`src/rtl/anode_scan_ctrl.sv`:
```
// Scan controller for a multiplexed 7-segment display: shadow word loaded via req/ack
// only at frame boundaries, one active-low anode rotated per prescaled digit slot.
module anode_scan_ctrl #(
  parameter int ANCHO = 4,
  parameter int PRESC = 50000
) (
  input  logic                          clk,
  input  logic                          rst,
  input  logic                          wr_req,
  input  logic [(2**ANCHO)-1:0]         wr_data,
  input  logic                          blank,
  output logic                          wr_ack,
  output logic                          busy,
  output logic [((2**ANCHO)/4)-1:0]     an,
  output logic [3:0]                    digit
);

  localparam int DW    = 2**ANCHO;
  localparam int N_DIG = DW / 4;
  localparam int PW    = (PRESC > 1) ? $clog2(PRESC) : 1;
  localparam int IW    = (N_DIG > 1) ? $clog2(N_DIG) : 1;
  localparam logic [PW-1:0] PRESC_LAST = PW'(PRESC - 1);
  localparam logic [IW-1:0] IDX_LAST   = IW'(N_DIG - 1);

  typedef enum logic [1:0] {
    S_IDLE = 2'd0,
    S_LOAD = 2'd1,
    S_SCAN = 2'd2
  } state_t;

  state_t         state_q;
  logic [DW-1:0]  shadow_q;
  logic [IW-1:0]  idx_q;
  logic [IW-1:0]  idx_d;
  logic [PW-1:0]  presc_q;
  logic [PW-1:0]  presc_d;
  logic           tick;

  assign tick    = (presc_q == PRESC_LAST);
  assign presc_d = tick ? '0 : presc_q + 1'b1;
  // Explicit wrap keeps idx inside the shadow even for non-power-of-2 digit counts.
  assign idx_d   = (idx_q == IDX_LAST) ? '0 : idx_q + 1'b1;

  always_ff @(posedge clk) begin
    if (!rst) begin
      state_q  <= S_IDLE;
      shadow_q <= '0;
      idx_q    <= '0;
      presc_q  <= '0;
    end else begin
      case (state_q)
        S_IDLE: begin
          presc_q <= '0;
          if (wr_req) state_q <= S_LOAD;
        end
        S_LOAD: begin
          shadow_q <= wr_data;
          idx_q    <= '0;
          presc_q  <= '0;
          state_q  <= S_SCAN;
        end
        S_SCAN: begin
          presc_q <= presc_d;
          // Requests are only honoured at the frame-end tick; idx stays on the
          // last digit through LOAD so the frame is never mixed.
          if (tick) begin
            if ((idx_q == IDX_LAST) && wr_req) state_q <= S_LOAD;
            else                               idx_q   <= idx_d;
          end
        end
        default: state_q <= S_IDLE;
      endcase
    end
  end

  always_comb begin
    an    = '1;
    digit = '0;
    for (int k = 0; k < N_DIG; k++) begin
      if ((state_q != S_IDLE) && (idx_q == IW'(k))) begin
        an[k] = blank;
        digit = shadow_q[4*k +: 4];
      end
    end
  end

  assign busy   = (state_q != S_IDLE);
  assign wr_ack = (state_q == S_LOAD);

endmodule

```
`config.mk`:
```
export PLATFORM = asap7
export DESIGN_NAME = anode_scan_ctrl
export DESIGN_NICKNAME = d
export VERILOG_FILES = /design/src/rtl/anode_scan_ctrl.sv
export SDC_FILE = /design/constraint.sdc
export NUM_CORES = 1
export LEC_CHECK = 0
export ABC_AREA = 1
export BUFFER_PORTS_ARGS = -buffer_cell BUFx2_ASAP7_75t_R
export CORE_MARGIN = 1
export CORE_UTILIZATION = 45
export CORNER = BC
export DETAILED_ROUTE_END_ITERATION = 12
export PLACE_DENSITY = 0.62
export SLEW_MARGIN = 10
export SYNTH_ARGS = -nofsm -noshare
export SYNTH_HDL_FRONTEND = slang
export SYNTH_SLANG_ARGS = --single-unit
```
`constraint.sdc`:
```
# times in ps, capacitances in fF
create_clock -name clk -period 200 [get_ports clk]
set_input_delay 60 -clock clk [delete_from_list [all_inputs] [get_ports clk]]
set_output_delay 60 -clock clk [all_outputs]
set_load 2 [all_outputs]
```
# [Word-level counts from Yosys, hierarchy flattened]
# Cells that the tools add are included.
[classes] mux=18 n_reduce_logical=13 n_addsub=2 eq_ne=10
[ops] cell="$pmux W16 S2" count=1
[ops] cell="$add A16 B1 Y16 const B" count=1
[ops] cell="$eq A16 B16 Y1 const B" count=1
[ops] cell="$mux W16" count=1
[ops] cell="$mux W4" count=4
[ops] cell="$mux W2" count=6
[ops] cell="$ne A2 B2 Y1 const B" count=4
[ops] cell="$eq A2 B2 Y1 const B" count=3
[ops] cell="$pmux W2 S3" count=1
[ops] cell="$reduce_and A3 Y1" count=2
[ops] cell="$reduce_bool A2 Y1" count=3
[ops] cell="$logic_and A1 B1 Y1" count=5
[ops] cell="$eq A2 B1 Y1 const B" count=2
[ops] cell="$logic_not A2 Y1" count=2
[ops] cell="$mux W1" count=4
[ops] cell="$pmux W2 S2" count=1
[ops] cell="$add A2 B1 Y2 const B" count=1
[ops] cell="$reduce_or A2 Y1" count=1
[totals] out_inout_bits=10 register_bits=36

# [Depth between registers and ports, before layout]
# Gate-level depths: netlist of run 1.
[logic_depth] ltp_word=6 depth_mapped=8

# [Worst setup path before layout of run 1]
# No wires, ideal clock.
[synth_timing] path_kind="register -> output" start="register state_q[0]" end="output digit[0]" required_ps=140.0 arrival_time_ps=140.2 path_stages_with_launch=6 setup_slack_ps=-0.2 n_path_buf=2 path_cell_list="DFFHQNx1 BUFx6f BUFx3 AO21x1 NOR2x1 OR4x1"
[synth_between] elab_chain_cells=6
[synth_lines] item="start: declaration" line_no="31" text="state_t state_q;"
[synth_lines] item="start signal: assignment" line_no="46" text="state_q <= S_IDLE;"
[synth_lines] item="start signal: assignment" line_no="54" text="if (wr_req) state_q <= S_LOAD;"
[synth_lines] item="start signal: assignment" line_no="60" text="state_q <= S_SCAN;"
[synth_lines] item="$reduce_bool A2 Y1 *" line_no="80" text="if ((state_q != S_IDLE) && (idx_q == IW'(k))) begin"
[synth_lines] item="$logic_and A1 B1 Y1" line_no="80"
[synth_lines] item="$mux W4 (3 in a row)" line_no="80"
[synth_lines] item="$mux W4 *" line_no="80"
[synth_lines] item="end: declaration" line_no="15" text="output logic [3:0] digit"
# Every way passes the cells marked *; elsewhere a longest branch is shown, timed or not.

# [Final worst setup path of run 1]
[layout_timing] start="register state_q[0]" end="output digit[1]"
# Same word-level chain as after synthesis.

==> results of run 1 <==
[synth_stat cells, types with 5 or more instances]
cell type	number
OAI21x1	9
AO21x1	7
NAND2x1	35
NOR2x2	5
OA21x2	28
NOR2x1	29
DFFHQNx1	36
INVx1	31
INVx2	6
AND2x2	11
AND3x1	11
AOI21x1	15
OR4x1	7
[stage by stage]
step	cell area, um2	power, uW
6_report	37.6	872
5_1_grt	37.6	896
4_1_cts	37.5	868
3_5_place_dp	35.7	636
3_3_place_gp	35.7	637
2_1_floorplan	31.3	585
[logic make-up (layout without fill, tap and decap cells)]
| kind of cell | after synthesis | after routing | synth area share |
|---|---|---|---|
| AND/OR/NAND/NOR | 110 | 110 | 0.341 |
| AO/OA/AOI/OAI | 65 | 65 | 0.227 |
| buffers and inverters | 47 | 98 | 0.0866 |
| flip-flops | 36 | 36 | 0.335 |
| XOR/XNOR | 2 | 2 | 0.0102 |
[power by group through the flow]
stage / combinational [uW] / clock [uW] / sequential (uW)
after CTS: 301 / 216 / 351
after global placement: 273 / 0 / 363
final: 304 / 217 / 351
after detailed placement: 273 / 0 / 363
after floorplan: 228 / 0 / 357
after global routing: 319 / 224 / 353
[registers in the layout, indices dropped and copies added, names as in the netlist]
signal,cells
shadow_q,16
state_q,2
presc_q,16
idx_q,2
[worst paths after layout]
kind	start	endpoint	slack, ps	depth (start not counted)
max reg2reg	state_q[1]$_SDFFE_PN0P_	shadow_q[3]$_SDFFE_PN0P_	8	10
min	wr_data[11]	shadow_q[11]$_SDFFE_PN0P_	32	2
max	state_q[0]$_SDFFE_PN0P_	digit[1]	-40	5
min reg2reg	presc_q[3]$_SDFFE_PN0P_	presc_q[3]$_SDFFE_PN0P_	48	1
[area by class of cell]
type,instances,area [um2]
sequential,36,10.5
clock buffer,8,0.991
tap,60,1.75
fill,388,29.7
timing repair buffer,52,4.37
inverter,38,1.84
multi-input combinational,177,18.2
[routing by layer]
layer  wire length (um)  up-vias  GRT usage
M1                    -      938          -
M2                  234     1179      0.140
M3                  295       78      0.151
M4                   30       19     0.0195
M5                   16        0     0.0230
M6                    0        0          0
M7                    0        -          0
[repair_timing]
action,4_1_cts,5_1_grt
setup buffers,8,0
pin swaps,4,7
setup endpoints to repair,9,14
gates resized for setup,13,4
==> out/results.ini, run 1 <==
[sta]
setup_viol = 9
fin_tns_setup_ps = -235
clock_skew_ps = 3.96
worst_pin_slew_ps = 46.6
min_period_over_period = 1.20
timing.hold.ws_ps = 32.1
final_hold_viol_count = 0
fin_crit_ps = 240
fin_ws_ps = -39.8
slew_headroom = 0.854
rsz0062_at_grt = true
drv_slew = 0
max_freq_mhz = 4170

[route]
wirelength_um = 577
dr.pass1.iters = 2
vias = 2214
post-route-drc-count = 0
avgRoutedWirePerCell_um = 1.56
ant_nets = 0
drt_iter0_markers = 51
viasPerCell = 5.97

[layout]
layoutNonFillerInstCount = 371
antenna_cells = 0
drive_gt1_frac = 0.412
layout_common_cells = NAND2x1 (35), DFFHQNx1 (35), INVx1 (31)
syn_to_final_growth_pct = 20.1
layout.nets = 330
post-route-util = 0.558

[floorplan]
dieWidth_um = 10.3
fp-row-count = 30
die_area_um2 = 107
die-height_um = 10.3
ios = 30
coreArea_um2 = 67.4
start_util = 0.465

[yosys]
syn_inst = 260
syn_nets = 280
ys_async_sr_fraction = 0
synth_top_area_frac = 0.335
synth_area_um2 = 31.3
synth_top_area_cell = DFFHQNx1
ys_types = 28
avgSynthCellArea_um2 = 0.120
synth.ff_latch_count = 36
synth-main-ff-cell = DFFHQNx1
ys_warn_count = 1
synth-seq-area-share = 0.335
synth_area_leaders = DFFHQNx1 (34%), NAND2x1 (9.8%), OA21x2 (9.1%)

[placed_design]
globalplace.congestion = 0.539
dp_slack_ps = 0.0130
port_buffers = 29
hpwl_um = 446
placed_cells = 356

[grt]
grt_pass1_wl_um = 950
grt_usage = 0.0692
grt_pass1_vias = 2158
grt_max_degree = 21
grt.overflow.total = 0

[job]
drv_cap = 0

[power_and_ir_drop]
p_per_area_mw_per_mm2 = 23200
sequentialPowerShare = 0.403
switchingPower_uw = 274
power.share.clock = 0.248
vdd_ir_drop_max_uv = 6410
p_leak_uw = 0.0240
combPwrFrac = 0.349
p_int_uw = 598
p_sw_frac = 0.314

[setup_path]
path_delay_family = simple AND/OR/NAND/NOR gates
worstPathRequired_ps = 140
worstSetupPathType = flip-flop to output pin
cp_num_buf_inv = 1
crit_slowest_cell = DFFHQNx1
crit_chain = NAND2x2 > AND3x2 > AND2x2 > OR4x1 > BUFx3
max_stage_delay_ps = 51
crit_path_end_kind = output pin
path_max_fanout = 5
crit_arrival_ps = 180
startpoint_type = flip-flop

[cts]
cts-root-buf = BUFx2
cts_hold_buf = 0
cts_tree = built
clock_latency_ps = 39
clockBufferDepth = 2
cts_max_level = 2
numCtsBuffers = 5
clock-sinks = 36
cts.clk_slew.worst_paths_ps = 27

[hold_path]
min_path_type = input pin to flip-flop

[outcome]
violations = setup timing
status = finished with violations

Power figures use the tool's default switching activity.
==> run 2, diff against run 1 <==
- CORE_UTILIZATION: 45 -> 58
- PLACE_DENSITY: 0.62 -> 0.77
==> run 2 against run 1 <==
  * The run still ends with setup timing unresolved
  * Maximum frequency increased by 0.77%
  * Clock skew fell by 0.82 ps
  * Final cell count down 2.2%
  * Critical path depth did not move
  * Via count shrank 0.36%
  * Clock power shrank 32%
  * Sequential power is essentially flat
  * Worst hold slack improved by 1.8 ps
  * Global-route usage grew 1.3 points
  * First-iteration DRC count shrank 39%
  * Setup slack better by 1.8 ps
  * Highest routed layer unchanged
==> out/results.ini, run 2 (same netlist as run 1, synthesis figures left out) <==
[layout]
layout_commonest_cell = DFFHQNx1
syn_to_final_growth_pct = 18.9
finalInstanceArea_um2 = 37.2  ; -1.0%
reg_top3 = presc_q (16), shadow_q (16)
antenna_cells = 0  ; unchanged
layout_common_cells = DFFHQNx1 (35), NAND2x1 (34), INVx1 (30)
nFillCells = 284  ; -27%
drive_gt1_frac = 0.418  ; +0.00643
layout.nets = 331  ; +0.30%

[route]
wl_m4_um = 33  ; +10%
post-route-drc-count = 0  ; unchanged
wirelength_um = 569  ; -1.4%
dr.pass1.iters = 4  ; +2
viasPerCell = 6.08  ; +1.8%
wl_m2_um = 216  ; -7.7%
vias = 2206  ; -0.36%
m3WireLength_um = 295  ; unchanged
top_layer = M5
drt_iter0_markers = 31  ; -39%
ant_nets = 0  ; unchanged
avgRoutedWirePerCell_um = 1.57  ; +0.79%

[hold_path]
worst_hold_path.endpoint = shadow_q[13]$_SDFFE_PN0P_
min_path_type = input pin to flip-flop
hold_depth = 2  ; unchanged
worstHoldStart = wr_data[13]

[sta]
max_freq_mhz = 4200  ; +0.77%
slew_headroom = 0.843  ; -0.0117
setup_viol = 9  ; unchanged
final_hold_viol_count = 0  ; unchanged
fin_crit_ps = 238  ; -1.83 ps
clock_skew_ps = 3.14  ; -0.821 ps
rsz0062_at_grt = true
worst_pin_slew_ps = 50.3  ; +3.76 ps
drv_slew = 0  ; unchanged
fin_ws_ps = -38.0  ; +1.83 ps
timing.hold.ws_ps = 33.9  ; +1.77 ps
min_period_over_period = 1.19  ; -0.00913
fin_tns_setup_ps = -224  ; +10.7 ps

[floorplan]
die-height_um = 9.35  ; -9.6%
coreArea_um2 = 51.2  ; -24%
start_util = 0.612  ; +0.147
die_area_um2 = 87.4  ; -18%
fp-row-count = 26  ; -13%
ios = 30  ; unchanged
dieWidth_um = 9.35  ; -9.6%

[outcome]
status = finished with violations
violations = setup timing

[cts]
cts_tree = built
clock-sinks = 36  ; unchanged
cts_max_level = 2  ; unchanged
cts_hold_buf = 0  ; unchanged
clock_latency_ps = 38  ; about the same
numCtsBuffers = 5  ; unchanged
cts-root-buf = BUFx2
clockBufferDepth = 2  ; unchanged
cts.clk_slew.worst_paths_ps = 25  ; -3 ps

[setup_path]
path_max_fanout = 5  ; unchanged
reg2reg_slack_ps = 6  ; -2 ps
startpoint_type = flip-flop
rr_worst_depth = 11  ; +1
worstPathRequired_ps = 140  ; about the same
cp_num_buf_inv = 2  ; +1
path_delay_family = flip-flops
crit_chain = BUFx3 > AO21x2 > NOR2x1 > OR4x1 > BUFx3
crit_slowest_cell = DFFHQNx1
max_stage_delay_ps = 50  ; about the same
worstSetupPathType = flip-flop to output pin
crit_path_end_kind = output pin
crit_arrival_ps = 178  ; -2 ps
regToRegStartpoint = state_q[1]$_SDFFE_PN0P_
crit_path_frequent_cell = BUFx3
r2r_end = presc_q[15]$_SDFFE_PN0P_

[power_and_ir_drop]
p_leak_uw = 0.0240  ; -0.15%
power_uw = 814  ; -6.7%
vdd_ir_drop_max_uv = 4870  ; -24%
p_per_area_mw_per_mm2 = 21900  ; -5.7%

[placed_design]
placed_cell_area_um2 = 35.4  ; -0.65%
hpwl_um = 436  ; -2.2%
globalplace.congestion = 0.540  ; +0.24%
port_buffers = 29  ; unchanged

[grt]
grt_usage = 0.0826  ; +0.0134
grt_pass1_vias = 2160  ; +0.093%
grt.overflow.total = 0  ; unchanged
grt_max_degree = 21  ; unchanged
grt_pass1_wl_um = 934  ; -1.7%

[job]
drv_cap = 0  ; unchanged

[run 2: power by group]
part	internal, uW	switching (uW)	leakage, uW
Sequential	331	19.3	0.00594
Clock	57.8	89.5	0.000391
Combinational	156	161	0.0176
Total	545	270	0.0240
[run 2: worst reg2reg max path, delay by kind of cell, from the launching register on]
kind	cells	stage delay, ps
compound gates	3	42
buf+inv	7	88
flops	1	47
simple gates	1	7
[run 2: layout make-up]
type,count,area [um2],share of cell area
clock buffers,7,0.598,0.0161
inverters,38,1.84,0.0493
multi-input cells,177,18.2,0.489
flip-flops and latches,36,10.5,0.282
well taps,52,1.52,0.0407
repair buffers,53,4.56,0.123
[run 2: worst max path at each step]
stage                       startpoint       end  slack, ps  cells after the start
2_1_floorplan  state_q[0]$_SDFFE_PN0P_  digit[0]          5                      5
4_1_cts          idx_q[0]$_SDFFE_PN0P_  digit[1]        -37                      5
5_1_grt        state_q[0]$_SDFFE_PN0P_  digit[3]        -44                      5
3_3_place_gp     idx_q[0]$_SDFFE_PN0P_  digit[3]          3                      5
3_5_place_dp     idx_q[0]$_SDFFE_PN0P_  digit[0]        0.9                      5
6_report       state_q[0]$_SDFFE_PN0P_  digit[0]        -38                      5
[run 2: routing by layer]
layer,vias up,GRT usage
M5,0,0.0308
M2,1163,0.166
M1,939,-
M7,-,0
M3,80,0.177
M6,0,0
M4,24,0.0263
[run 2: stage by stage]
stage	utilization	setup WS, ps	std cells
floorplan	-	4.61	260
global placement	0.693	3.00	348
detailed placement	0.693	0.880	348
CTS	0.718	-37.5	360
global route	0.728	-44.0	363
finish	0.728	-38.0	363
[run 2: timing repair]
| item | 4_1_cts | 5_1_grt |
|---|---|---|
| setup buffers | 5 | 4 |
| setup endpoints to repair | 9 | 10 |
| gates resized for setup | 13 | 9 |
| pin swaps | 7 | 2 |
==> run 3, diff against run 2 <==
==> constraint.sdc (replaced) <==
# times in ps, capacitances in fF
create_clock -name clk -period 200 [get_ports clk]
set_input_delay 60 -clock clk [delete_from_list [all_inputs] [get_ports clk]]
set_output_delay 60 -clock clk [all_outputs]
set_load 0.5 [all_outputs]
==> run 3 against run 2 <==
  * The run still ends with setup timing unresolved
  * Maximum frequency decreased by 0.21%
  * Register-to-register slack gained 3 ps
  * Critical path depth stayed put
  * Count of clock-buffer cells in the layout is the same
  * Via count is 0.23% higher
  * Clock power is 16% higher
  * Sequential power about the same
  * Sequential share of layout area increased by 0.29 points
  * Die area stayed put
  * Final cell count is 0.55% lower
  * Critical endpoint is now digit[1]
  * Largest power group unchanged
==> out/results.ini, run 3 (same netlist as run 1, synthesis figures left out) <==
[power_and_ir_drop]
p_int_uw = 547  ; +0.37%
switchingPower_uw = 260  ; -3.6%
vdd_ir_drop_max_uv = 4790  ; -1.6%
power_uw = 807  ; -0.94%
p_leak_uw = 0.0233  ; -2.9%
sequentialPowerShare = 0.435  ; +0.005
p_per_area_mw_per_mm2 = 21900  ; about the same
p_sw_frac = 0.322  ; -0.00887
power.share.clock = 0.211  ; +0.030
combPwrFrac = 0.354  ; -0.035

[placed_design]
port_buffers = 29  ; unchanged
hpwl_um = 419  ; -3.9%
globalplace.congestion = 0.507  ; -6.1%
placed_cell_area_um2 = 35.2  ; -0.78%
placed_cells = 345  ; -0.86%

[floorplan]
start_util = 0.612  ; unchanged
fp-row-count = 26  ; unchanged
die-height_um = 9.35  ; unchanged
dieWidth_um = 9.35  ; unchanged
coreArea_um2 = 51.2  ; unchanged
ios = 30  ; unchanged
die_area_um2 = 87.4  ; unchanged

[setup_path]
crit_slowest_cell = DFFHQNx2
startpoint = idx_q[0]$_SDFFE_PN0P_
crit_chain = NAND2x1 > AO21x2 > NOR2x1 > OR4x1 > BUFx3
rr_worst_depth = 9  ; -2
startpoint_type = flip-flop
crit_arrival_ps = 178  ; about the same
crit_path_end_kind = output pin
worstPathRequired_ps = 140  ; about the same
worstSetupPathType = flip-flop to output pin
path_max_fanout = 5  ; unchanged
max_stage_delay_ps = 53  ; +2 ps
regToRegStartpoint = state_q[1]$_SDFFE_PN0P_

[outcome]
violations = setup timing
status = finished with violations

[sta]
fin_ws_ps = -38.5  ; -0.494 ps
slew_headroom = 0.850  ; +0.00731
timing.hold.ws_ps = 33.2  ; -0.666 ps
max_freq_mhz = 4190  ; -0.21%
min_period_over_period = 1.19  ; +0.00247
drv_slew = 0  ; unchanged
fin_crit_ps = 238  ; +0.494 ps
setup_viol = 8  ; -1
clock_skew_ps = 3.22  ; +0.0852 ps
rsz0062_at_grt = true
final_hold_viol_count = 0  ; unchanged
worst_pin_slew_ps = 48.0  ; -2.34 ps

[cts]
clockBufferDepth = 2  ; unchanged
cts_max_level = 2  ; unchanged
clock-sinks = 36  ; unchanged
cts.clk_slew.worst_paths_ps = 26  ; about the same
cts_hold_buf = 0  ; unchanged
cts_tree = built
numCtsBuffers = 5  ; unchanged
clock_latency_ps = 38  ; about the same
cts-root-buf = BUFx2

[route]
ant_nets = 0  ; unchanged
viasPerCell = 6.12  ; +0.78%
drt_iter0_markers = 33  ; +6.5%
wirelength_um = 547  ; -3.9%
vias = 2211  ; +0.23%
avgRoutedWirePerCell_um = 1.52  ; -3.3%
post-route-drc-count = 0  ; unchanged
dr.pass1.iters = 4  ; unchanged

[layout]
syn_to_final_growth_pct = 17.7
layout_common_cells = NAND2x1 (35), DFFHQNx1 (35), INVx1 (31)
seq_area_um2 = 10.5  ; unchanged
drive_gt1_frac = 0.408  ; -0.0102
antenna_cells = 0  ; unchanged
nFillCells = 277  ; -2.5%
layout.nets = 328  ; -0.91%
finalInstanceArea_um2 = 36.9  ; -1.0%
layoutNonFillerInstCount = 361  ; -0.55%
reg_top3 = presc_q (16), shadow_q (16)
multiInputGateArea_um2 = 18.2  ; -0.32%

[hold_path]
hold_depth = 2  ; unchanged
worstHoldStart = wr_data[10]
min_path_type = input pin to flip-flop

[job]
drv_cap = 0  ; unchanged

[grt]
grt_usage = 0.0805  ; -0.00207
grt_pass1_vias = 2172  ; +0.56%
grt.overflow.total = 0  ; unchanged
grt_pass1_wl_um = 904  ; -3.2%
grt_max_degree = 21  ; unchanged

==> run 3: path summary, 6_finish.rpt <==
kind                                             endpoint  slack, ps
worst max-delay path                             digit[1]        -38
worst min-delay path            shadow_q[10]$_SDFFE_PN0P_         33
worst max register to register   shadow_q[2]$_SDFFE_PN0P_          9
worst min register to register    presc_q[3]$_SDFFE_PN0P_         46
==> run 3: critical path: cells and delay by family, from the launching register on <==
family / cells / cell delay (ps)
AOI/OAI and AO/OA: 1 / 21
buffers and inverters: 1 / 13
DFF: 1 / 53
and+or+nand+nor: 3 / 52
==> run 3: power by group through the flow <==
stage | clock network (uW) | registers (uW) | logic, uW
after global placement | 0 | 363 | 258
final | 170 | 351 | 285
after CTS | 173 | 351 | 284
after global routing | 182 | 353 | 298
after detailed placement | 0 | 363 | 258
after floorplan | 0 | 357 | 221
==> run 3: timing repair <==
item,4_1_cts,5_1_grt
gates resized for setup,13,6
pin swaps,1,5
endpoints found under the hold margin,0,0
setup buffers,4,5
endpoints found under the setup margin,9,11
==> run 3: routing by layer <==
metal | wire [um] | part of all wire | global-route usage
M7 | 0 | 0 | 0
M6 | 0 | 0 | 0
M5 | 19 | 0.035 | 0.0279
M4 | 35 | 0.064 | 0.0244
M3 | 290 | 0.53 | 0.179
M2 | 201 | 0.37 | 0.157
==> run 3: stage by stage <==
stage	worst slack, ps	setup TNS (ps)	util
global placement	-2.42	-3.80	0.687
detailed placement	-2.96	-6.38	0.687
CTS	-39.5	-233	0.715
finish	-38.5	-213	0.720
global route	-45.3	-280	0.720
floorplan	5.33	0	-
==> run 3: cell type report <==
class,instances,share of cell area
multi-input cells,177,0.492
flip-flops and latches,36,0.285
repair buffers,50,0.111
clock inverters,1,0.00198
clock buffers,7,0.0182
inverters,38,0.0502
well taps,52,0.0411
